`config.mk`:
```
export PLATFORM = asap7
export DESIGN_NAME = seg7_scan_ctrl
export DESIGN_NICKNAME = d
export VERILOG_FILES = /design/src/rtl/seg7_scan_ctrl.sv
export SDC_FILE = /design/constraint.sdc
export NUM_CORES = 1
export LEC_CHECK = 0
export ABC_AREA = 0
export BUFFER_PORTS_ARGS = -buffer_cell BUFx2_ASAP7_75t_R
export CAP_MARGIN = 0
export CORE_AREA = 3 3 12.3 12.5
export CORNER = WC
export DETAILED_ROUTE_END_ITERATION = 6
export DIE_AREA = 0 0 15.3 15.5
export GPL_TIMING_DRIVEN = 0
export PLACE_DENSITY_LB_ADDON = 0.05
export SKIP_LAST_GASP = 1
export SLEW_MARGIN = 0
export SYNTH_ARGS = -nofsm -noshare
export SYNTH_HDL_FRONTEND = slang
export SYNTH_SLANG_ARGS = --single-unit
```
`constraint.sdc`:
```
# times in ps, capacitances in fF
create_clock -name clk -period 450 [get_ports clk]
set_input_delay 45 -clock clk [delete_from_list [all_inputs] [get_ports clk]]
set_output_delay 45 -clock clk [all_outputs]
set_load 5 [all_outputs]
```
`src/rtl/seg7_scan_ctrl.sv`:
```
// Scan controller for a 4-digit common-anode seven-segment display.
// Double-buffered value, leading-zero blanking, minus sign, per-digit decimal points.
module seg7_scan_ctrl #(
  parameter int REFRESH_DIV = 50000,
  parameter int GUARD       = 16
) (
  input  logic        clk,
  input  logic        reset,
  input  logic        en,
  input  logic [15:0] value_in,
  input  logic [3:0]  dp_in,
  input  logic        neg_in,
  input  logic        lz_en,
  input  logic        load,
  output logic [3:0]  bcd,
  output logic [3:0]  an,
  output logic        dp,
  output logic        frame_done
);

  // state | meaning
  // DIG0  | scanning digit 0 (LSD)
  // DIG1  | scanning digit 1
  // DIG2  | scanning digit 2
  // DIG3  | scanning digit 3 (MSD / sign); leaving it is the frame boundary
  typedef enum logic [1:0] {DIG0 = 2'd0, DIG1 = 2'd1, DIG2 = 2'd2, DIG3 = 2'd3} digit_e;

  typedef struct packed {
    logic        neg;
    logic [3:0]  dpt;
    logic [15:0] val;
  } disp_t;

  localparam int PW = (REFRESH_DIV > 1) ? $clog2(REFRESH_DIV) : 1;
  localparam logic [PW-1:0] PRESC_LAST = PW'(REFRESH_DIV - 1);
  localparam logic [PW-1:0] GUARD_END  = PW'(GUARD);

  localparam logic [3:0] CODE_BLANK = 4'hA;
  localparam logic [3:0] CODE_DASH  = 4'hF;

  logic [PW-1:0] presc_q, presc_d;
  digit_e        idx_q, idx_d;
  disp_t         shadow_q, shadow_d;
  disp_t         active_q, active_d;
  logic          pending_q, pending_d;
  logic [3:0]    an_q, an_d;
  logic [3:0]    bcd_q, bcd_d;
  logic          dp_q, dp_d;

  logic          tick;
  logic          boundary;
  disp_t         load_word;
  logic [3:0]    nib [4];
  logic          lz_blank;
  logic [3:0]    code;

  assign tick       = en && (presc_q == PRESC_LAST);
  assign boundary   = tick && (idx_q == DIG3);
  assign load_word  = '{neg: neg_in, dpt: dp_in, val: value_in};
  assign frame_done = boundary;

  always_ff @(posedge clk) begin
    if (reset) begin
      presc_q   <= '0;
      idx_q     <= DIG0;
      shadow_q  <= '0;
      active_q  <= '0;
      pending_q <= 1'b0;
      an_q      <= 4'b1111;
      bcd_q     <= CODE_BLANK;
      dp_q      <= 1'b1;
    end else begin
      presc_q   <= presc_d;
      idx_q     <= idx_d;
      shadow_q  <= shadow_d;
      active_q  <= active_d;
      pending_q <= pending_d;
      an_q      <= an_d;
      bcd_q     <= bcd_d;
      dp_q      <= dp_d;
    end
  end

  // Scan sequencing and the shadow/active handshake
  always_comb begin
    presc_d   = presc_q;
    idx_d     = idx_q;
    shadow_d  = shadow_q;
    active_d  = active_q;
    pending_d = pending_q;
    if (en) begin
      if (tick) begin
        presc_d = '0;
        idx_d   = digit_e'(idx_q + 2'd1);
      end else begin
        presc_d = presc_q + PW'(1);
      end
      // The transfer uses the pre-load shadow; a coincident load stays pending.
      if (boundary && pending_q) begin
        active_d  = shadow_q;
        pending_d = 1'b0;
      end
      if (load) begin
        shadow_d  = load_word;
        pending_d = 1'b1;
      end
    end else begin
      // Display is dark, so there is nothing to tear: follow the latest value.
      if (load) begin
        shadow_d = load_word;
      end
      active_d  = load ? load_word : shadow_q;
      pending_d = 1'b0;
    end
  end

  always_comb begin
    for (int k = 0; k < 4; k++) begin
      nib[k] = active_q.val[4*k +: 4];
    end
    lz_blank = lz_en && (idx_q != DIG0);
    for (int k = 1; k < 4; k++) begin
      if ((k >= int'(idx_q)) && !((k == 3) && active_q.neg) && (nib[k] != 4'h0)) begin
        lz_blank = 1'b0;
      end
    end
    if ((idx_q == DIG3) && active_q.neg) begin
      code = CODE_DASH;
    end else if (lz_blank) begin
      code = CODE_BLANK;
    end else begin
      code = nib[idx_q];
    end
  end

  always_comb begin
    an_d  = 4'b1111;
    dp_d  = 1'b1;
    bcd_d = CODE_BLANK;
    if (en) begin
      bcd_d = code;
      if (presc_q >= GUARD_END) begin
        an_d[idx_q] = 1'b0;
        dp_d        = ~active_q.dpt[idx_q];
      end
    end
  end

  assign an  = an_q;
  assign bcd = bcd_q;
  assign dp  = dp_q;

endmodule

```
==> flow_summary.ini, run 1 <==
[critical_path]
cp.arrival_ps = 535
critical_path_peak_fanout = 10
crit_chain = OR4x1 > OR3x1 > NOR3x2 > BUFx2 > BUFx6f > AND4x1 > AO211x2
reg2reg_from = presc_q[9]
critPathLaunch = presc_q[9]
critPathCaptureType = register
required_ps = 524
crit_family = simple AND/OR/NAND/NOR gates
cp.buffers_inverters = 2
start_kind = register
cp_slowest_cell = DFFHQNx1
cp_slowest_stage_delay_ps = 94
critPathKind = register to register

[floorplanning]
initial_core_util = 0.584
ios = 36
die_h_um = 15.5
die_w_um = 15.3
rows = 34
die_area_um2 = 237
coreArea_um2 = 84.8

[final_layout]
num-nets-final = 492
syn2layout_area_growth_pct = 19.0
fillCellCount = 468
drive_gt1_frac = 0.382
antenna-diode-count = 0

[sta]
fmax_mhz = 2170
worst_slew_pin_slew_ps = 103
period_needed_ps = 460
rsz0062_at_grt = true
setup_violations = 9
whs_ps = 12.7
hold_viol_final = 0
layout_setup_ws_ps = -10.3
drv_slew = 0
tns_ps = -58.4
clock_skew_ps = 9.57
max_slew_margin = 0.678
finalCritPeriodShare = 1.02

[route]
vias = 3413
first_pass_iters = 4
wl_um = 949
via_per_inst = 6.33
drt_iter0_markers = 43
wl_per_cell_um = 1.76
drc = 0
postRouteAntennaNets = 0

[hold_path]
worstHoldStart = en
hp-class = input port to register

[power]
vdd_drop_max_uv = 2260
p_leak_nw = 725
power.density_mw_per_mm2 = 5260

[global_routing]
grt_pass1_vias = 3109
grt_use_total = 0.0485
grt_max_degree = 13
grt_pass1_wl_um = 1500
gr-total-overflow = 0

[synthesis]
ys_ff_latch = 70
ys_warn_count = 1
synth.cell_area_um2 = 49.5
synth_cell_types = 31
syn_inst = 385
synth_fp_nets = 411
synthFlopType = DFFHQNx1
avgSynthCellArea_um2 = 0.128
async_flop_share = 0
ys_seq_area_frac = 0.413

[clock_tree]
cts_max_level = 3
clock_path_buffers = 2
root_buffer = BUFx2
clkSinkCount = 70
tritoncts = done
clock_latency_ps = 97
cts.clk_slew.worst_paths_ps = 57
cts_buffers = 9

[placement]
gp_congestion = 0.564
hpwl_um = 711
io_buffers = 33

[outcome]
violations = setup timing
status = finished, violations left

[run]
drv_cap = 0
[flip-flops by register name, summed over array words and instances (netlist names)]
name,flops
active_q,21
pending_q,1
idx_q,2
bcd,4
an,4
shadow_q,21
presc_q,16
dp,1
[cells in the final DEF (no fill, tap or decap)]
master,netlist,layout
OR3x1,10,10
BUFx24,0,2
XOR2x2,4,4
AO221x1,9,9
AO21x1,11,11
OA211x2,7,7
AO32x1,1,1
OA21x2,25,25
AND3x4,1,1
OR4x1,10,10
AND3x1,11,11
OR5x1,2,2
AO222x2,1,1
NOR3x2,1,1
BUFx6f,3,4
INVx3,0,2
BUFx3,1,1
AND2x2,8,8
XNOR2x2,1,1
AOI21x1,1,1
BUFx2,18,96
NAND2x1,38,37
AND5x1,1,1
AO211x2,11,11
NAND3x1,1,1
AND3x2,2,2
OAI21x1,1,1
NAND2x2,0,1
NOR2x1,52,52
BUFx10,0,2
OR2x2,9,9
BUFx4f,0,1
DFFHQNx1,70,70
AND4x1,15,15
OA22x2,1,1
INVx1,59,59
[Yosys cell counts (2+ instances only)]
cell       n  area share
OA211x2    7       0.017
AO221x1    9       0.027
AND3x1    11       0.019
NOR2x1    52       0.092
DFFHQNx1  70        0.41
XOR2x2     4       0.013
AND4x1    15       0.031
BUFx2     18       0.027
BUFx6f     3      0.0088
AND2x2     8       0.014
AO21x1    11       0.019
OA21x2    25       0.052
INVx1     59       0.052
OR4x1     10       0.021
OR5x1      2      0.0047
NAND2x1   38       0.067
AO211x2   11       0.052
OR3x1     10       0.018
AND3x2     2      0.0041
OR2x2      9       0.016
[logic make-up after synthesis]
| family | Yosys count | share of synthesized area |
|---|---|---|
| AND/OR/NAND/NOR | 161 | 0.302 |
| AO/OA/AOI/OAI | 68 | 0.179 |
| XOR/XNOR | 5 | 0.0162 |
| buffers and inverters | 81 | 0.0893 |
| flip-flops | 70 | 0.413 |
[where the power goes]
part	total, mW	switching, mW	internal (mW)
registers	0.154	0.00338	0.150
clock network	0.122	0.0523	0.0697
logic	0.0341	0.0172	0.0164
[through the flow]
step	power, mW	worst slack (ps)	cells	cell area, um2	util
after global routing	0.318	-25.1	539	58.9	0.695
after detailed placement	0.191	7.22	486	53.9	0.635
final	0.310	-10.3	539	58.9	0.695
after global placement	0.191	9.59	486	53.9	0.635
after CTS	0.311	-10.9	531	58.2	0.687
after floorplan	0.184	33.8	385	49.5	-
[per-layer routing]
metal | vias to the layer above | wire, um | GRT usage | share of wire
M7 | - | 0 | 0 | 0
M6 | 0 | 0 | 0 | 0
M5 | 0 | 52 | 0.0232 | 0.055
M4 | 34 | 85 | 0.0179 | 0.090
M3 | 148 | 401 | 0.0840 | 0.42
M2 | 1798 | 410 | 0.113 | 0.43
M1 | 1433 | - | - | -
[worst register-to-register path: cells and delay by family (launching register included)]
family / cells / stage delay (ps)
buf+inv: 2 / 102
flops: 1 / 94
simple gates: 4 / 204
compound gates: 1 / 38
[path summary, 6_finish.rpt]
kind / slack (ps) / depth (start not counted) / endpoint
setup / recovery: -10 / 7 / active_q[8]
setup reg to reg: -10 / 7 / active_q[8]
hold / removal: 13 / 3 / active_q[20]
hold reg to reg: 99 / 2 / active_q[19]
[final cells by class]
class	count	area, um2	area share
multi-input combinational	234	24.7	0.419
sequential	70	20.4	0.347
timing repair buffer	70	5.12	0.0869
inverter	59	2.58	0.0438
clock buffer	14	2.06	0.0349
tap	68	1.98	0.0337
buffer	22	1.90	0.0322
clock inverter	2	0.146	0.00248
[what timing repair did]
item / 4_1_cts / 5_1_grt
setup endpoints to repair: 9 / 13
pin swaps: 4 / 0
setup buffers: 8 / 7
endpoints found under the hold margin: 21 / 1
hold buffers: 21 / 1
resized for setup: 2 / 2
Note: power is estimated with default switching activity, not from simulation.
==> run 2, diff against run 1 <==
--- a/config.mk
+++ b/config.mk
@@ -8,12 +8,13 @@
 export ABC_AREA = 0
 export BUFFER_PORTS_ARGS = -buffer_cell BUFx2_ASAP7_75t_R
 export CAP_MARGIN = 0
-export CORE_AREA = 3 3 12.3 12.5
+export CORE_AREA = 0.5 0.5 9.8 10
 export CORNER = WC
 export DETAILED_ROUTE_END_ITERATION = 6
-export DIE_AREA = 0 0 15.3 15.5
+export DIE_AREA = 0 0 10.3 10.5
 export GPL_TIMING_DRIVEN = 0
 export PLACE_DENSITY_LB_ADDON = 0.05
+export SETUP_SLACK_MARGIN = 30.0
 export SKIP_LAST_GASP = 1
 export SLEW_MARGIN = 0
 export SYNTH_ARGS = -nofsm -noshare
==> flow_summary.ini, run 2 (same netlist as run 1, synthesis figures left out) <==
[route]
postRouteAntennaNets = 0
route.m3.wl_um = 469
via_per_inst = 6.52
drt_iter0_markers = 53
drc = 0
m4_length_um = 66
wl_per_cell_um = 1.68
vias = 3579
routedLengthm2_um = 365
wl_um = 923
first_pass_iters = 4

[critical_path]
critPathCaptureType = register
cpMostUsedCell = BUFx6f
reg2reg_depth = 8
cp_slowest_stage_delay_ps = 94
cp.buffers_inverters = 3
start_kind = register
path_depth = 8
cp.arrival_ps = 533
cp_slowest_cell = DFFHQNx1
crit_family = simple AND/OR/NAND/NOR gates
required_ps = 524
critPathKind = register to register
critical_path_peak_fanout = 10
crit_chain = OR4x1 > OR3x1 > NOR3x2 > BUFx2 > BUFx6f > BUFx6f > AND4x1 > AO211x2

[outcome]
status = finished, violations left
violations = setup timing

[sta]
rsz0062_at_grt = true
setup_violations = 11
layout_setup_ws_ps = -8.52
drv_slew = 0
fmax_mhz = 2180
clock_skew_ps = 10.7
max_slew_margin = 0.646
finalCritPeriodShare = 1.02
tns_ps = -64.0
whs_ps = 6.61
period_needed_ps = 459
worst_slew_pin_slew_ps = 113
hold_viol_final = 0

[placement]
dp_slack_ps = 7.05
dp.cells = 488
gp_congestion = 0.568
dpl_cell_area_um2 = 53.9
io_buffers = 33
hpwl_um = 622

[clock_tree]
root_buffer = BUFx2
cts.clk_slew.worst_paths_ps = 55
clock_path_buffers = 2
clkSinkCount = 70
tritoncts = done
cts_max_level = 3
clock_latency_ps = 97
cts_buffers = 9

[power]
vdd_drop_max_uv = 2270
power.total_uw = 290
power.density_mw_per_mm2 = 4870
p_leak_nw = 745

[floorplanning]
coreArea_um2 = 87.3
die_h_um = 10.5
die_w_um = 10.3
rows = 35
ios = 36
die_area_um2 = 108
initial_core_util = 0.567

[hold_path]
hp-class = input port to register
min_path_cells = 3

[final_layout]
syn2layout_area_growth_pct = 20.4
num-nets-final = 501
layout_common_cells = BUFx2 (101), DFFHQNx1 (70), INVx1 (58)
drive_gt1_frac = 0.397
fin_area_um2 = 59.5
antenna-diode-count = 0
layoutNonFillerInstCount = 549
final_common_cell = BUFx2
top_regs = active_q x21, shadow_q x21, presc_q x16
final_util = 0.682

[global_routing]
grt_pass1_wl_um = 1400
grt_use_total = 0.102
grt_pass1_vias = 3177
grt_max_degree = 12
gr-total-overflow = 0

[run]
drv_cap = 0
## run 2: changes by cell type in the layout (fill, tap and decap cells not counted), sizes merged
| cell | previous run | this run |
|---|---|---|
| AND3 | 14 | 15 |
| INV | 61 | 60 |
| BUF | 106 | 114 |
## run 2: final cells by class
class	count	area [um2]
Fill cell	462	27.7
Multi-Input combinational cell	235	25.0
Sequential cell	70	20.4
Timing Repair Buffer	78	5.88
Inverter	59	2.60
Tap cell	70	2.04
Buffer	22	1.90
Clock buffer	14	1.69
Clock inverter	1	0.0729
## run 2: path summary, 6_finish.rpt
kind / slack (ps) / start / to
max: -9 / presc_q[8] / active_q[7]
max reg2reg: -9 / presc_q[8] / active_q[7]
min: 7 / neg_in / shadow_q[20]
min reg2reg: 100 / presc_q[2] / presc_q[2]
## run 2: power breakdown
group | switching, mW | internal, mW | total (mW)
Sequential | 0.00341 | 0.150 | 0.154
Combinational | 0.0174 | 0.0165 | 0.0344
Clock | 0.0488 | 0.0532 | 0.102
Total | 0.0696 | 0.220 | 0.290
## run 2: routing by layer
metal	track usage	vias up	share of wire
M6	0	0	0
M2	0.225	1891	0.40
M4	0.0206	30	0.072
M3	0.215	206	0.51
M7	0	-	0
M1	-	1452	-
M5	0.0319	0	0.023
## run 2: tightest hold or removal path, stage by stage
cell and delay, ps:
BUFx2 24, AO21x1 31, AND2x2 29
## run 2: timing repair
action                                  4_1_cts  5_1_grt
setup buffers                                15        7
hold buffers                                 19        2
cloned                                        1        2
hold endpoints to repair                     19        2
endpoints found under the setup margin       28       33
gates resized for setup                       4       10
pin swaps                                     7       13
==> run 3, diff against run 2 <==
--- a/config.mk
+++ b/config.mk
@@ -8,10 +8,10 @@
 export ABC_AREA = 0
 export BUFFER_PORTS_ARGS = -buffer_cell BUFx2_ASAP7_75t_R
 export CAP_MARGIN = 0
-export CORE_AREA = 0.5 0.5 9.8 10
+export CORE_AREA = 1 1 10.3 10.5
 export CORNER = WC
 export DETAILED_ROUTE_END_ITERATION = 6
-export DIE_AREA = 0 0 10.3 10.5
+export DIE_AREA = 0 0 11.3 11.5
 export GPL_TIMING_DRIVEN = 0
 export PLACE_DENSITY_LB_ADDON = 0.05
 export SETUP_SLACK_MARGIN = 30.0
==> flow_summary.ini, run 3 (same netlist as run 1, synthesis figures left out) <==
[sta]
max_slew_margin = 0.676
worst_slew_pin_slew_ps = 104
fmax_mhz = 2180
finalCritPeriodShare = 1.02
hold_viol_final = 0
setup_violations = 5
rsz0062_at_grt = true
period_needed_ps = 458
tns_ps = -10.1
whs_ps = 2.56
clock_skew_ps = 11.4
drv_slew = 0
layout_setup_ws_ps = -8.47

[critical_path]
critical_path_peak_fanout = 2
worst-r2r-setup-slack_ps = -0.7
cp.arrival_ps = 413
rr_endpoint = active_q[11]
critPathLaunch = presc_q[6]
cp_slowest_stage_delay_ps = 98
reg2reg_depth = 8
required_ps = 405
critPathCaptureType = primary output
crit_path_end = frame_done
cp_slowest_cell = DFFHQNx1
reg2reg_from = presc_q[6]
critPathKind = register to primary output
crit_chain = OR4x1 > OR3x1 > NOR3x2 > NAND2x2 > INVx1 > BUFx3
start_kind = register

[run]
drv_cap = 0

[route]
drt_iter0_markers = 74
via_per_inst = 6.51
wl_per_cell_um = 1.72
route.m3.wl_um = 441
drc = 0
first_pass_iters = 4
routedLengthm2_um = 396
postRouteAntennaNets = 0
m4_length_um = 86
vias = 3585
wl_um = 948

[global_routing]
grt_max_degree = 12
grt_pass1_wl_um = 1520
grt_use_total = 0.0915
gr-total-overflow = 0
grt_pass1_vias = 3298

[outcome]
status = finished, violations left
violations = setup timing

[floorplanning]
ios = 36
die_w_um = 11.3
die_h_um = 11.5
rows = 34
coreArea_um2 = 84.8
die_area_um2 = 130
initial_core_util = 0.584

[final_layout]
top_regs = active_q x21, shadow_q x21, presc_q x16
drive_gt1_frac = 0.398
syn2layout_area_growth_pct = 22.0
num-nets-final = 505
fillCellCount = 446
layout_common_cells = BUFx2 (98), DFFHQNx1 (70), INVx1 (59)
layoutNonFillerInstCount = 551
final_common_cell = BUFx2
antenna-diode-count = 0

[placement]
dp.cells = 486
dp_slack_ps = 6.74
hpwl_um = 644
io_buffers = 33
gp_congestion = 0.584

[hold_path]
min_path_cells = 4
hp-class = input port to register
worstHoldStart = value_in[5]

[clock_tree]
tritoncts = done
clkSinkCount = 70
root_buffer = BUFx2
clock_path_buffers = 2
cts.clk_slew.worst_paths_ps = 58
clock_latency_ps = 98
cts_max_level = 3
cts_buffers = 9

[power]
combPwrFrac = 0.115
vdd_drop_max_uv = 2350
p_int_uw = 228
p_clk_frac = 0.370
switchingPower_uw = 70.1
seqPwrFrac = 0.515
p_leak_nw = 785
switching_share = 0.235
power.total_uw = 299
power.density_mw_per_mm2 = 4950
## run 3: how the worst min path moves through the flow
stage | endpoint | slack [ps]
after global routing | shadow_q[5] | 0.9
after detailed placement | presc_q[2] | 96
final | shadow_q[5] | 3
after global placement | presc_q[2] | 95
after CTS | shadow_q[16] | 0.02
after floorplan | shadow_q[15] | 79
## run 3: cell type report
class | count | area (um2) | area share
flip-flops and latches | 70 | 20.4 | 0.338
inverters | 59 | 2.58 | 0.0427
well taps | 68 | 1.98 | 0.0328
clock buffers | 15 | 1.94 | 0.0321
repair buffers | 82 | 6.55 | 0.108
multi-input cells | 235 | 24.9 | 0.412
plain buffers | 22 | 2.01 | 0.0333
## run 3: per-layer routing
layer,track usage,part of all wire
M6,0,0
M7,0,0
M5,0.0282,0.025
M4,0.0243,0.091
M3,0.171,0.47
M2,0.226,0.42
## run 3: what timing repair did
action | in CTS | in global routing
gates cloned | 4 | 1
gates resized for setup | 16 | 5
setup endpoints to repair | 28 | 32
pin swaps | 20 | 10
endpoints found under the hold margin | 15 | 4
hold buffers | 15 | 4
setup buffers | 20 | 6
## run 3: power by group through the flow
stage	Sequential (mW)	Combinational, mW	Clock, mW
after floorplan	0.159	0.0248	0
after global placement	0.160	0.0309	0
after detailed placement	0.160	0.0312	0
after CTS	0.154	0.0336	0.111
after global routing	0.154	0.0361	0.116
final	0.154	0.0343	0.111
## run 3: stage by stage
step           cell area (um2)  utilization
5_1_grt                   60.4        0.712
4_1_cts                   59.4        0.701
6_report                  60.4        0.712
3_3_place_gp              53.9        0.635
3_5_place_dp              53.9        0.635
2_1_floorplan             49.5            -
## run 3: worst max-delay path: cells and delay by family, from the launching register on
kind,cells,cell delay (ps)
AND/OR/NAND/NOR,4,167
flip-flops,1,98
buffers and inverters,2,49
